### src/rtl/vector_cache_pkg.sv
// Shared types and constants for the vector cache read path.
package vector_cache_pkg;

    localparam int SECTOR_NUM    = 8;
    localparam int ROB_DEPTH_DEF = 8;
    localparam int TXN_ID_W      = 8;
    localparam int DATA_W        = 32;

    // One sector of a cache line as it leaves a bank row lane.
    typedef struct packed {
        logic [TXN_ID_W-1:0] txn_id;
        logic [DATA_W-1:0]   data;
    } data_pld_t;

endpackage

### src/rtl/vec_rd_data_rob_if.sv
// Allocation, sector-return and response signals of the read-data ROB.
interface vec_rd_data_rob_if #(
    parameter int ROB_DEPTH = vector_cache_pkg::ROB_DEPTH_DEF
) ();
    import vector_cache_pkg::*;

    localparam int IDX_W = $clog2(ROB_DEPTH);

    logic                         alloc_vld;
    logic                         alloc_rdy;
    logic [IDX_W-1:0]             alloc_id;
    logic [SECTOR_NUM-1:0]        data_in_vld;
    data_pld_t [SECTOR_NUM-1:0]   data_in;
    logic                         rsp_vld;
    logic                         rsp_rdy;
    logic [IDX_W-1:0]             rsp_id;
    data_pld_t [SECTOR_NUM-1:0]   rsp_data;
    logic [IDX_W:0]               occupancy;
    logic                         err_unexp;

    modport slave (
        input  alloc_vld, data_in_vld, data_in, rsp_rdy,
        output alloc_rdy, alloc_id, rsp_vld, rsp_id, rsp_data, occupancy, err_unexp
    );

    modport master (
        output alloc_vld, data_in_vld, data_in, rsp_rdy,
        input  alloc_rdy, alloc_id, rsp_vld, rsp_id, rsp_data, occupancy, err_unexp
    );

endinterface

### src/rtl/vec_rd_data_rob_slot.sv
// One ROB slot: valid flag, per-sector fill mask and the collected line.
// A lane write is accepted only into an allocated slot whose sector is still empty;
// anything else is reported on err for the cycle it arrives.
module vec_rob_slot
    import vector_cache_pkg::*;
(
    input  logic                       clk,
    input  logic                       rst,
    input  logic                       alloc,
    input  logic                       retire,
    input  logic [SECTOR_NUM-1:0]      lane_we,
    input  data_pld_t [SECTOR_NUM-1:0] lane_data,
    output logic                       valid,
    output logic                       complete,
    output data_pld_t [SECTOR_NUM-1:0] line,
    output logic                       err
);

    logic [SECTOR_NUM-1:0] mask;
    logic [SECTOR_NUM-1:0] lane_ok;

    assign lane_ok  = lane_we & ~mask & {SECTOR_NUM{valid}};
    assign err      = |(lane_we & ~lane_ok);
    assign complete = &mask;

    // Slot ownership; a new allocation wins over a retire on the same edge.
    always_ff @(posedge clk) begin
        if (rst) begin
            valid <= 1'b0;
        end else if (alloc) begin
            valid <= 1'b1;
        end else if (retire) begin
            valid <= 1'b0;
        end
    end

    // Sector fill mask, emptied whenever the slot is handed out again.
    always_ff @(posedge clk) begin
        if (rst) begin
            mask <= '0;
        end else if (alloc) begin
            mask <= '0;
        end else begin
            mask <= mask | lane_ok;
        end
    end

    // Line storage; contents are only meaningful where the mask is set.
    always_ff @(posedge clk) begin
        for (int i = 0; i < SECTOR_NUM; i++) begin
            if (lane_ok[i]) begin
                line[i] <= lane_data[i];
            end
        end
    end

endmodule

### src/rtl/vec_rd_data_rob.sv
// Read-data reorder buffer behind the west edge of an SRAM bank row.
// Slots are granted in order, filled by sector from any lane in any order,
// and retired strictly in allocation order once the head line is complete.
module vec_rd_data_rob
    import vector_cache_pkg::*;
#(
    parameter int ROB_DEPTH = ROB_DEPTH_DEF
) (
    input  logic            clk,
    input  logic            rst,
    vec_rd_data_rob_if.slave bus
);

    localparam int IDX_W = $clog2(ROB_DEPTH);
    localparam logic [IDX_W:0] DEPTH_CNT = (IDX_W+1)'(ROB_DEPTH);

    logic [IDX_W-1:0]           head;
    logic [IDX_W-1:0]           tail;
    logic [IDX_W:0]             count;
    logic                       alloc_rdy;
    logic                       rsp_vld;
    logic                       alloc_fire;
    logic                       retire_fire;
    logic                       err_unexp;

    logic [ROB_DEPTH-1:0]       slot_valid;
    logic [ROB_DEPTH-1:0]       slot_complete;
    logic [ROB_DEPTH-1:0]       slot_err;
    logic [ROB_DEPTH-1:0]       slot_alloc;
    logic [ROB_DEPTH-1:0]       slot_retire;
    logic [SECTOR_NUM-1:0]      slot_we   [ROB_DEPTH];
    data_pld_t [SECTOR_NUM-1:0] slot_line [ROB_DEPTH];

    // No bypass from a same-cycle retire: readiness looks only at the registered count.
    assign alloc_rdy   = (count < DEPTH_CNT);
    assign alloc_fire  = bus.alloc_vld & alloc_rdy;
    assign rsp_vld     = slot_valid[head] & slot_complete[head];
    assign retire_fire = rsp_vld & bus.rsp_rdy;

    assign bus.alloc_rdy = alloc_rdy;
    assign bus.alloc_id  = tail;
    assign bus.rsp_vld   = rsp_vld;
    assign bus.rsp_id    = head;
    assign bus.rsp_data  = slot_line[head];
    assign bus.occupancy = count;
    assign bus.err_unexp = err_unexp;

    // Steer each lane's sector to the slot named by the low bits of its txn_id.
    always_comb begin
        for (int j = 0; j < ROB_DEPTH; j++) begin
            slot_we[j] = '0;
            for (int i = 0; i < SECTOR_NUM; i++) begin
                slot_we[j][i] = bus.data_in_vld[i] &&
                                (bus.data_in[i].txn_id[IDX_W-1:0] == IDX_W'(j));
            end
        end
    end

    for (genvar g = 0; g < ROB_DEPTH; g++) begin : g_slot
        assign slot_alloc[g]  = alloc_fire  & (tail == IDX_W'(g));
        assign slot_retire[g] = retire_fire & (head == IDX_W'(g));

        vec_rob_slot u_slot (
            .clk      (clk),
            .rst      (rst),
            .alloc    (slot_alloc[g]),
            .retire   (slot_retire[g]),
            .lane_we  (slot_we[g]),
            .lane_data(bus.data_in),
            .valid    (slot_valid[g]),
            .complete (slot_complete[g]),
            .line     (slot_line[g]),
            .err      (slot_err[g])
        );
    end

    // Ring pointers and occupancy; alloc and retire together leave count unchanged.
    always_ff @(posedge clk) begin
        if (rst) begin
            head  <= '0;
            tail  <= '0;
            count <= '0;
        end else begin
            if (alloc_fire) begin
                tail <= tail + 1'b1;
            end
            if (retire_fire) begin
                head <= head + 1'b1;
            end
            case ({alloc_fire, retire_fire})
                2'b10:   count <= count + 1'b1;
                2'b01:   count <= count - 1'b1;
                default: count <= count;
            endcase
        end
    end

    // Sticky flag for any dropped sector (unallocated slot or duplicate lane).
    always_ff @(posedge clk) begin
        if (rst) begin
            err_unexp <= 1'b0;
        end else if (|slot_err) begin
            err_unexp <= 1'b1;
        end
    end

endmodule

### src/flat_wrapper.sv
// flat-port wrapper written by rule: the top's interface ports become plain ports
module vec_rd_data_rob_flat import vector_cache_pkg::*;
#(
    parameter int ROB_DEPTH = ROB_DEPTH_DEF
)
  (clk, rst, bus_alloc_vld, bus_data_in_vld, bus_data_in, bus_rsp_rdy, bus_alloc_rdy, bus_alloc_id, bus_rsp_vld, bus_rsp_id, bus_rsp_data, bus_occupancy, bus_err_unexp);
  vec_rd_data_rob_if #(.ROB_DEPTH(ROB_DEPTH)) bus_i ();
  input  logic clk;
  input  logic rst;
  input wire logic [$bits(bus_i.alloc_vld)-1:0] bus_alloc_vld;
  input wire logic [$bits(bus_i.data_in_vld)-1:0] bus_data_in_vld;
  input wire logic [$bits(bus_i.data_in)-1:0] bus_data_in;
  input wire logic [$bits(bus_i.rsp_rdy)-1:0] bus_rsp_rdy;
  output wire logic [$bits(bus_i.alloc_rdy)-1:0] bus_alloc_rdy;
  output wire logic [$bits(bus_i.alloc_id)-1:0] bus_alloc_id;
  output wire logic [$bits(bus_i.rsp_vld)-1:0] bus_rsp_vld;
  output wire logic [$bits(bus_i.rsp_id)-1:0] bus_rsp_id;
  output wire logic [$bits(bus_i.rsp_data)-1:0] bus_rsp_data;
  output wire logic [$bits(bus_i.occupancy)-1:0] bus_occupancy;
  output wire logic [$bits(bus_i.err_unexp)-1:0] bus_err_unexp;
  assign bus_i.alloc_vld = bus_alloc_vld;
  assign bus_i.data_in_vld = bus_data_in_vld;
  assign bus_i.data_in = bus_data_in;
  assign bus_i.rsp_rdy = bus_rsp_rdy;
  assign bus_alloc_rdy = bus_i.alloc_rdy;
  assign bus_alloc_id = bus_i.alloc_id;
  assign bus_rsp_vld = bus_i.rsp_vld;
  assign bus_rsp_id = bus_i.rsp_id;
  assign bus_rsp_data = bus_i.rsp_data;
  assign bus_occupancy = bus_i.occupancy;
  assign bus_err_unexp = bus_i.err_unexp;
  vec_rd_data_rob #(.ROB_DEPTH(ROB_DEPTH)) u_core (.clk(clk), .rst(rst), .bus(bus_i));
endmodule
### config.mk
export PLATFORM = asap7
export DESIGN_NAME = vec_rd_data_rob_flat
export DESIGN_NICKNAME = d
export VERILOG_FILES = /design/src/rtl/vector_cache_pkg.sv /design/src/rtl/vec_rd_data_rob_if.sv /design/src/rtl/vec_rd_data_rob_slot.sv /design/src/rtl/vec_rd_data_rob.sv /design/src/flat_wrapper.sv
export SDC_FILE = /design/constraint.sdc
export NUM_CORES = 2
export LEC_CHECK = 0
export BUFFER_PORTS_ARGS = -buffer_cell BUFx2_ASAP7_75t_R
export CAP_MARGIN = 30
export CORE_UTILIZATION = 40
export CORNER = BC
export DETAILED_ROUTE_END_ITERATION = 16
export PLACE_DENSITY_LB_ADDON = 0.25
export SYNTH_ARGS = -nofsm -noshare
export SYNTH_HDL_FRONTEND = slang
export SYNTH_SLANG_ARGS = --single-unit
### constraint.sdc
# times in ps, capacitances in fF
create_clock -name clk -period 300 [get_ports clk]
set_input_delay 15 -clock clk [delete_from_list [all_inputs] [get_ports clk]]
set_output_delay 15 -clock clk [all_outputs]
set_load 5 [all_outputs]
### asap7_excerpts/config.mk
# From asap7/config.mk (excerpt)
# The design's config.mk overrides what is set with ?=.
export DONT_USE_CELLS          = *x1p*_ASAP7* *xp*_ASAP7*
export DONT_USE_CELLS          += SDF* ICG*
export MIN_ROUTING_LAYER       ?= M2
export MIN_CLK_ROUTING_LAYER   ?= M4
export MAX_ROUTING_LAYER       ?= M7
### asap7_excerpts/tech.lef
# From asap7/lef/asap7_tech_1x_201209.lef (excerpt)
LAYER M2
  TYPE ROUTING ;
  DIRECTION HORIZONTAL ;
  WIDTH 0.018 ;
  PITCH 0.045 0.036 ;
END M2
LAYER M3
  TYPE ROUTING ;
  DIRECTION VERTICAL ;
  PITCH 0.036 ;
  WIDTH 0.018 ;
END M3
LAYER M4
  TYPE ROUTING ;
  DIRECTION HORIZONTAL ;
  PITCH 0.048 ;
  WIDTH 0.024 ;
END M4
LAYER M5
  TYPE ROUTING ;
  DIRECTION VERTICAL ;
  PITCH 0.048 ;
  WIDTH 0.024 ;
END M5
LAYER M6
  TYPE ROUTING ;
  DIRECTION HORIZONTAL ;
  PITCH 0.064 ;
  WIDTH 0.032 ;
END M6
LAYER M7
  TYPE ROUTING ;
  DIRECTION VERTICAL ;
  PITCH 0.064 ;
  WIDTH 0.032 ;
  TYPE ROUTING ;
  DIRECTION VERTICAL ;
END M7
# From asap7/lef/asap7sc7p5t_28_R_1x_220121a.lef (excerpt)
SITE asap7sc7p5t
  CLASS CORE ;
  SIZE 0.054 BY 0.270 ;
END asap7sc7p5t
### asap7_excerpts/setRC.tcl
# From asap7/setRC.tcl (excerpt)
# kohm/um and fF/um, for estimates until the routed wires are extracted.
set_layer_rc -layer M2 -resistance 4.62311E-02 -capacitance 1.84542E-01
set_layer_rc -layer M3 -resistance 3.63251E-02 -capacitance 1.53955E-01
set_layer_rc -layer M4 -resistance 2.03083E-02 -capacitance 1.89434E-01
set_layer_rc -layer M5 -resistance 1.93005E-02 -capacitance 1.71593E-01
set_layer_rc -layer M6 -resistance 1.18619E-02 -capacitance 1.76146E-01
set_layer_rc -layer M7 -resistance 1.25311E-02 -capacitance 1.47030E-01
set_wire_rc -signal -resistance 3.23151E-02 -capacitance 1.73323E-01
set_wire_rc -clock -resistance 5.13971E-02 -capacitance 1.44549E-01
### asap7_excerpts/cells.lib
/* Excerpt of the cell library that the flow read, with its values unchanged. It holds, for a
   selection of cell families, the type with the most total area after synthesis. Some cells of the
   worst setup path after synthesis are included. Delay tables are given for some arcs of that path.
   All files have the units and conditions of the first. Everything else is left out. */
/* asap7/lib/NLDM/asap7sc7p5t_AO_RVT_FF_nldm_211120.lib.gz */
library (asap7sc7p5t_AO_RVT_FF_nldm_211120) {
  delay_model : table_lookup;
  capacitive_load_unit (1,ff);
  leakage_power_unit : "1pW";
  time_unit : "1ps";
  voltage_unit : "1V";
  nom_temperature : 0;
  nom_voltage : 0.77;
  operating_conditions (PVT_0P77V_0C) {
    process : 1;
    temperature : 0;
    voltage : 0.77;
  }
  cell (AO21x1_ASAP7_75t_R) {
    area : 0.08748;
    leakage_power () {
      value : 82.0151;
    }
    pin (Y) {
      direction : output;
      function : "(A1 * A2) + (B)";
    }
    pin (A1) {
      direction : input;
      capacitance : 0.620008;
    }
    pin (A2) {
      direction : input;
      capacitance : 0.634173;
    }
    pin (B) {
      direction : input;
      capacitance : 0.634463;
    }
  }
}
/* asap7/lib/NLDM/asap7sc7p5t_INVBUF_RVT_FF_nldm_220122.lib.gz */
library (asap7sc7p5t_INVBUF_RVT_FF_nldm_211120) {
  lu_table_template (delay_template_7x7_x1) {
    variable_1 : input_net_transition;
    variable_2 : total_output_net_capacitance;
  }
  cell (BUFx2_ASAP7_75t_R) {
    area : 0.0729;
    leakage_power () {
      value : 86.9786;
    }
    pin (Y) {
      direction : output;
      function : "A";
    }
    pin (A) {
      direction : input;
      capacitance : 0.577042;
    }
  }
  cell (BUFx3_ASAP7_75t_R) {
    area : 0.08748;
    pin (Y) {
      direction : output;
      function : "A";
      timing () {
        related_pin : "A";
        timing_sense : positive_unate;
        timing_type : combinational;
        cell_fall (delay_template_7x7_x1) {
          index_1 ("5, 10, 20, 40, 80, 160, 320");
          index_2 ("1.44, 2.88, 5.76, 11.52, 23.04, 46.08, 92.16");
          values ( \
            "12.1753, 13.7857, 16.5021, 21.2998, 30.376, 48.2728, 83.9723", \
            "13.7892, 15.4008, 18.1104, 22.91, 31.9999, 49.9048, 85.5989", \
            "16.8735, 18.4813, 21.196, 26.0084, 35.091, 52.977, 88.6855", \
            "21.4569, 23.1935, 26.0286, 30.9357, 40.0614, 57.9568, 93.6266", \
            "27.9178, 29.7985, 32.795, 37.8172, 47.0131, 64.9496, 100.498", \
            "36.7644, 38.8452, 42.1467, 47.4446, 56.6964, 74.5096, 110.114", \
            "49.6091, 51.953, 55.6697, 61.3955, 71.0156, 88.8578, 124.479" \
          );
        }
      }
    }
    pin (A) {
      direction : input;
      capacitance : 0.693513;
    }
  }
}
/* asap7/lib/NLDM/asap7sc7p5t_OA_RVT_FF_nldm_211120.lib.gz */
library (asap7sc7p5t_OA_RVT_FF_nldm_211120) {
  lu_table_template (delay_template_7x7_x1) {
    variable_1 : input_net_transition;
    variable_2 : total_output_net_capacitance;
  }
  cell (OA21x2_ASAP7_75t_R) {
    area : 0.10206;
    pin (Y) {
      direction : output;
      function : "(A1 * B) + (A2 * B)";
      timing () {
        related_pin : "A1";
        timing_sense : positive_unate;
        timing_type : combinational;
        cell_rise (delay_template_7x7_x1) {
          index_1 ("5, 10, 20, 40, 80, 160, 320");
          index_2 ("1.44, 2.88, 5.76, 11.52, 23.04, 46.08, 92.16");
          values ( \
            "15.7801, 18.3333, 22.7067, 30.6648, 46.0091, 76.4574, 137.218", \
            "17.2546, 19.8084, 24.1784, 32.1385, 47.4927, 77.9388, 138.706", \
            "20.0816, 22.6091, 26.9702, 34.9336, 50.287, 80.7305, 141.501", \
            "24.225, 26.8158, 31.2289, 39.2793, 54.6635, 85.1009, 145.87", \
            "29.7245, 32.3504, 36.7253, 44.8101, 60.2376, 90.7811, 151.581", \
            "36.7667, 39.6099, 44.1351, 52.1451, 67.4722, 97.9856, 158.933", \
            "45.6464, 48.9037, 53.8097, 61.9531, 77.3175, 107.738, 168.625" \
          );
        }
      }
    }
    pin (A1) {
      direction : input;
      capacitance : 0.618357;
    }
    pin (A2) {
      direction : input;
      capacitance : 0.64849;
    }
    pin (B) {
      direction : input;
      capacitance : 0.636321;
    }
  }
}
/* asap7/lib/NLDM/asap7sc7p5t_SIMPLE_RVT_FF_nldm_211120.lib.gz */
library (asap7sc7p5t_SIMPLE_RVT_FF_nldm_250407) {
  lu_table_template (delay_template_7x7) {
    variable_1 : input_net_transition;
    variable_2 : total_output_net_capacitance;
  }
  cell (AND2x2_ASAP7_75t_R) {
    area : 0.08748;
    cell_leakage_power : 91.3895;
    leakage_power () {
      value : 91.3895;
    }
    pin (Y) {
      direction : output;
      function : "(A * B)";
    }
    pin (A) {
      direction : input;
      capacitance : 0.565527;
    }
    pin (B) {
      direction : input;
      capacitance : 0.577011;
    }
  }
  cell (NOR2x1_ASAP7_75t_R) {
    area : 0.08748;
    cell_leakage_power : 45.8729;
    leakage_power () {
      value : 45.8729;
    }
    pin (Y) {
      direction : output;
      function : "(!A * !B)";
      timing () {
        related_pin : "A";
        timing_sense : negative_unate;
        timing_type : combinational;
        cell_fall (delay_template_7x7) {
          index_1 ("5, 10, 20, 40, 80, 160, 320");
          index_2 ("0.72, 1.44, 2.88, 5.76, 11.52, 23.04, 46.08");
          values ( \
            "6.96654, 8.75091, 12.1944, 18.948, 32.341, 59.0431, 112.399", \
            "8.47459, 10.2766, 13.7406, 20.5226, 33.9263, 60.629, 113.963", \
            "10.7685, 13.0528, 16.8839, 23.7075, 37.1277, 63.8568, 117.242", \
            "13.8616, 16.8677, 21.8466, 29.9675, 43.6113, 70.3589, 123.718", \
            "18.0619, 21.9238, 28.4973, 39.1519, 55.9191, 83.3349, 136.721", \
            "23.8376, 28.8276, 37.3514, 51.4132, 73.4674, 107.691, 162.808", \
            "31.9482, 38.4618, 49.5851, 67.7862, 96.8577, 141.957, 211.3" \
          );
        }
      }
    }
    pin (A) {
      direction : input;
      capacitance : 1.08944;
    }
    pin (B) {
      direction : input;
      capacitance : 1.10419;
    }
  }
}
/* asap7/lib/NLDM/asap7sc7p5t_SEQ_RVT_FF_nldm_220123.lib */
library (asap7sc7p5t_SEQ_RVT_FF_nldm_220123) {
  cell (DFFHQNx1_ASAP7_75t_R) {
    area : 0.2916;
    leakage_power () {
      value : 150.698;
    }
    pin (QN) {
      direction : output;
      function : "IQN";
    }
    pin (CLK) {
      direction : input;
      capacitance : 0.52201;
    }
    pin (D) {
      direction : input;
      capacitance : 0.62135;
    }
    ff (IQN,IQNN) {
      clocked_on : "CLK";
      next_state : "!D";
    }
  }
}
The excerpt's cells in the synthesized netlist
cells by type
  library cell                   number  area (um^2)
  DFFHQNx1                       2643    770.699
  AO21x1                         2975    260.253
  NOR2x1                         2523    220.712
  BUFx2                          983     71.661
  AND2x2                         766     67.010
  OA21x2                         256     26.127
  BUFx3                          24      2.100
  types not in the excerpt (28)  1920    225.013
  all cells                      12090   1643.574

Cell delays on the worst setup path before layout
No wires, ideal clock.

start of the path
  path type = reg-to-reg
  clock arrival at the launching flip-flop = 0.0 ps

arcs
  library cell  arc      edge in and out  input slew (ps)  load (fF)  cell delay (ps)
  DFFHQNx1      CLK->QN  rise->fall       0.0              5.13       47.0
  OR2x2         A->Y     fall->fall       35.3             0.69       21.4
  BUFx3         A->Y     fall->fall       6.8              4.67       16.1
  OR5x1         E->Y     fall->fall       11.0             1.22       34.7
  OAI21x1       A1->Y    fall->rise       14.3             1.07       11.2
  OA211x2       A1->Y    rise->rise       14.0             2.56       24.1
  BUFx6f        A->Y     rise->rise       13.6             11.03      18.0
  OA21x2        A1->Y    rise->rise       14.5             1.65       18.9
  FAx1          CI->CON  rise->fall       9.6              3.14       22.4
  FAx1          CON->SN  fall->rise       44.4             1.05       19.3
  NOR2x1        A->Y     rise->fall       35.8             1.51       16.3
  OA211x2       B->Y     fall->fall       18.1             0.61       28.0
  OR4x1         B->Y     fall->fall       9.2              0.62       24.1

at the end point
  data arrival time = 301.5 ps
  required time = 289.7 ps
  setup slack = -11.8 ps

==> impl_metrics.csv <==
group,metric,value,unit
status,status,"finished, violations left",
status,violations,"negative setup slack",
finish,fillers,19115,
finish,layout_common_cells,"BUFx2 (3584), AO21x1 (2970), DFFHQNx1 (2640)",
timing,fin_worst_skew,14.5,ps
finish,final_util,49.7,%
route,route.m4.wl,5550,um
finish,antennaDiodeCount,0,
route,num_vias,129462,
timing,finalCriticalPeriod,395,ps
clock_tree,ctsRootBufferMaster,"BUFx16f",
synthesis,syn_area,1640,um^2
synthesis,synth_top_area_share,46.9,%
timing,grt_setup_unrepaired,"true",
timing,setup_ws,-95.2,ps
placed_design,dp_slack,-6.30,ps
finish,nets,15848,
synthesis,synth_cell_type_count,35,
route,drcViolationCount,0,
critical_path,cp-start-kind,"flip-flop",
synthesis,synth_nets,12423,
synthesis,synth_cells,12090,
route,viasPerCell,7.92,
floorplanning,die_h,66.1,um
route,wl_per_cell,3.02,um
global_routing,grt_overflow,0,
critical_path,worstPathRequired,285,ps
route,drt-initial-drc-count,2763,
floorplanning,start_util,40.1,%
global_routing,grt_pass1_wl,69400,um
synthesis,ys_seq_area_share,46.9,%
placed_design,dp.cells,12847,
power_and_ir_drop,ir_drop,10.7,mV
critical_path,criticalPathCategory,"reg2out",
synthesis,ys.flop_type,"DFFHQNx1",
floorplanning,rows,237,
global_routing,grt_max_degree,81,
synthesis,avgSynthCellArea,0.136,um^2
clock_tree,cts_tree,"built",
clock_tree,insertion_delay,106,ps
route,wl_m3,23900,um
critical_path,endpoint,"bus_rsp_data[247]",
critical_path,regToRegSetupSlack,-35,ps
synthesis,synth_top_area_cell,"DFFHQNx1",
synthesis,ys_async_sr_fraction,0,%
finish,fin_cells,16339,
global_routing,track_usage,12.7,%
critical_path,cp-end-kind,"output pin",
critical_path,r2r-start,"u_core.bus.rsp_id[1]$_SDFFE_PP0P_",
finish,final_common_cell,"BUFx2",
critical_path,crit_start,"u_core.bus.rsp_id[1]$_SDFFE_PP0P_",
critical_path,r2r-end,"u_core.bus.occupancy[1]$_SDFFE_PP0P_",
clock_tree,htreeDepth,4,
route,m2Wirelength,18600,um
critical_path,cp.arrival,380,ps
power_and_ir_drop,power.static_leakage,1420,nW
synthesis,ys_warn_count,1,
timing,finalMaxSlewViolations,0,
placed_design,gp_congestion,0.589,
timing,worst_pin_slew,182,ps
route,antenna_left,0,
placed_design,port-buffer-count,664,
timing,fin_crit_sh,132,%
route,drt_first_pass_iters,5,
job,max_cap_viol_count,0,
synthesis,synthTopCellsByArea,"DFFHQNx1 (47%), AO21x1 (16%), NOR2x1 (13%), BUFx2 (4.4%), AND2x2 (4.1%)",
timing,setup_viol,325,
timing,hold_violations,0,
critical_path,worst-r2r-cell-count,12,
finish,area_growth,23.8,%
floorplanning,io_pins,665,
placed_design,dp_hpwl,29000,um
critical_path,critPathMaxFanout,26,
power_and_ir_drop,power_density,18100,nW/um^2
power_and_ir_drop,fin_total_pwr,36.9,mW
timing,slew_headroom,43.2,%
global_routing,grt_pass1_vias,115629,
finish,drive_above_1_share,41.9,%
route,finalWirelength,49300,um
timing,fmax,2530,MHz
synthesis,synth-seq-cells,2643,
clock_tree,clock_sinks,2643,
floorplanning,fp.coreArea,4100,um^2
min_path,hp-class,"in2reg",
floorplanning,die_w,66.1,um
clock_tree,path_clk_slew,19,ps
clock_tree,numCtsBuffers,147,
floorplanning,design.die.area,4370,um^2
clock_tree,cts_buffer_depth,4,
==> layer usage <==
layer	vias to the layer above	track usage [%]	part of all wire, %
M7	-	0	0
M6	0	0	0.018
M5	4	2.33	2.7
M4	834	3.42	11
M3	8210	26.3	48
M2	72168	29.7	38
M1	48246	-	-
==> synth_stat cells, types with 2 or more instances <==
cell      count
DFFHQNx1   2643
AND3x1       34
BUFx6f        6
AOI21x1     260
AND2x2      766
BUFx4f        2
OA22x2      340
OA211x2     261
NAND2x1     219
OR2x2        50
AND4x1       31
BUFx3        24
AOI211x1      8
OA222x2     235
AO21x1     2975
NOR3x1        4
OAI22x1      32
OR5x1        23
OR4x1        41
BUFx2       983
AO32x1       11
INVx2         4
NOR2x1     2523
AND5x1       10
OA21x2      256
INVx1       172
AO22x1        2
OAI21x1      97
OR3x1        72
==> worst min-delay path by stage <==
stage / start / end / slack, ps / cells past startpoint
2_1_floorplan: bus_data_in[122] / u_core.g_slot[6].u_slot.line[122]$_DFFE_PP_ / 19 / 1
3_5_place_dp: u_core.g_slot[5].u_slot.line[112]$_DFFE_PP_ / u_core.g_slot[5].u_slot.line[112]$_DFFE_PP_ / 33 / 1
4_1_cts: bus_data_in[180] / u_core.g_slot[0].u_slot.line[180]$_DFFE_PP_ / -87 / 2
5_1_grt: bus_data_in[252] / u_core.g_slot[2].u_slot.line[252]$_DFFE_PP_ / -0.2 / 8
6_report: bus_data_in[35] / u_core.g_slot[6].u_slot.line[35]$_DFFE_PP_ / 9 / 8
3_3_place_gp: u_core.g_slot[5].u_slot.line[114]$_DFFE_PP_ / u_core.g_slot[5].u_slot.line[114]$_DFFE_PP_ / 33 / 1
==> sequential cells by signal, indices dropped and copies added, names as in the netlist <==
signal                      cells
u_core.bus.occupancy            4
u_core.g_slot.u_slot.mask      64
u_core.g_slot.u_slot.line    2560
u_core.g_slot.u_slot.valid      8
u_core.bus.err_unexp            1
u_core.bus.alloc_id             3
u_core.bus.rsp_id               3
==> cell families (layout without fill, tap and decap cells) <==
kind of cell	after synthesis	in the layout	synth area share, %
AO/OA/AOI/OAI	4480	4480	27.8
adder cells (fa/ha/maj)	1	1	0.0124
buffers and inverters	1191	4727	5.03
flip-flops	2643	2643	46.9
AND/OR/NAND/NOR	3775	3775	20.2
==> stage by stage <==
step                area (um^2)  TNS (ps)  hold slack (ps)
detailed placement         1690     -6.30             33.3
finish                     2030    -24454             8.71
floorplan                  1640         0             18.6
CTS                        1990    -29891            -87.0
global placement           1690     -11.4             33.0
global route               2030    -29811           -0.176
==> area by class of cell <==
type	count	area (um^2)	share of cell area, %
multi-input combinational	8256	797	39.2
clock inverter	34	5.58	0.274
clock buffer	226	75.8	3.73
inverter	176	8.02	0.394
tap	713	20.8	1.02
sequential	2643	771	37.9
timing repair buffer	4291	357	17.5
==> worst max-delay path, stage by stage, from the launching register on <==
cell	delay, ps
DFFHQNx3	57
BUFx6f	20
BUFx12f	14
NAND2x2	16
BUFx12f	19
BUFx12f	17
BUFx12f	19
OA222x2	36
AND2x4	14
AOI21x1	8
BUFx3	21
==> timing repair <==
action | 4_1_cts | 5_1_grt
hold buffers | 2645 | 412
cloned | 53 | 31
pin swaps | 58 | 64
setup buffers | 59 | 34
resized for setup | 332 | 301
setup endpoints to repair | 325 | 326
hold endpoints to repair | 2626 | 489
==> power by group <==
group | total (mW) | internal [mW] | switching, mW
combinational | 7.79 | 4.51 | 3.28
sequential | 16.5 | 15.5 | 0.970
clock | 12.6 | 7.55 | 5.03
total | 36.9 | 27.6 | 9.28
(Power assumes the default switching activity.)
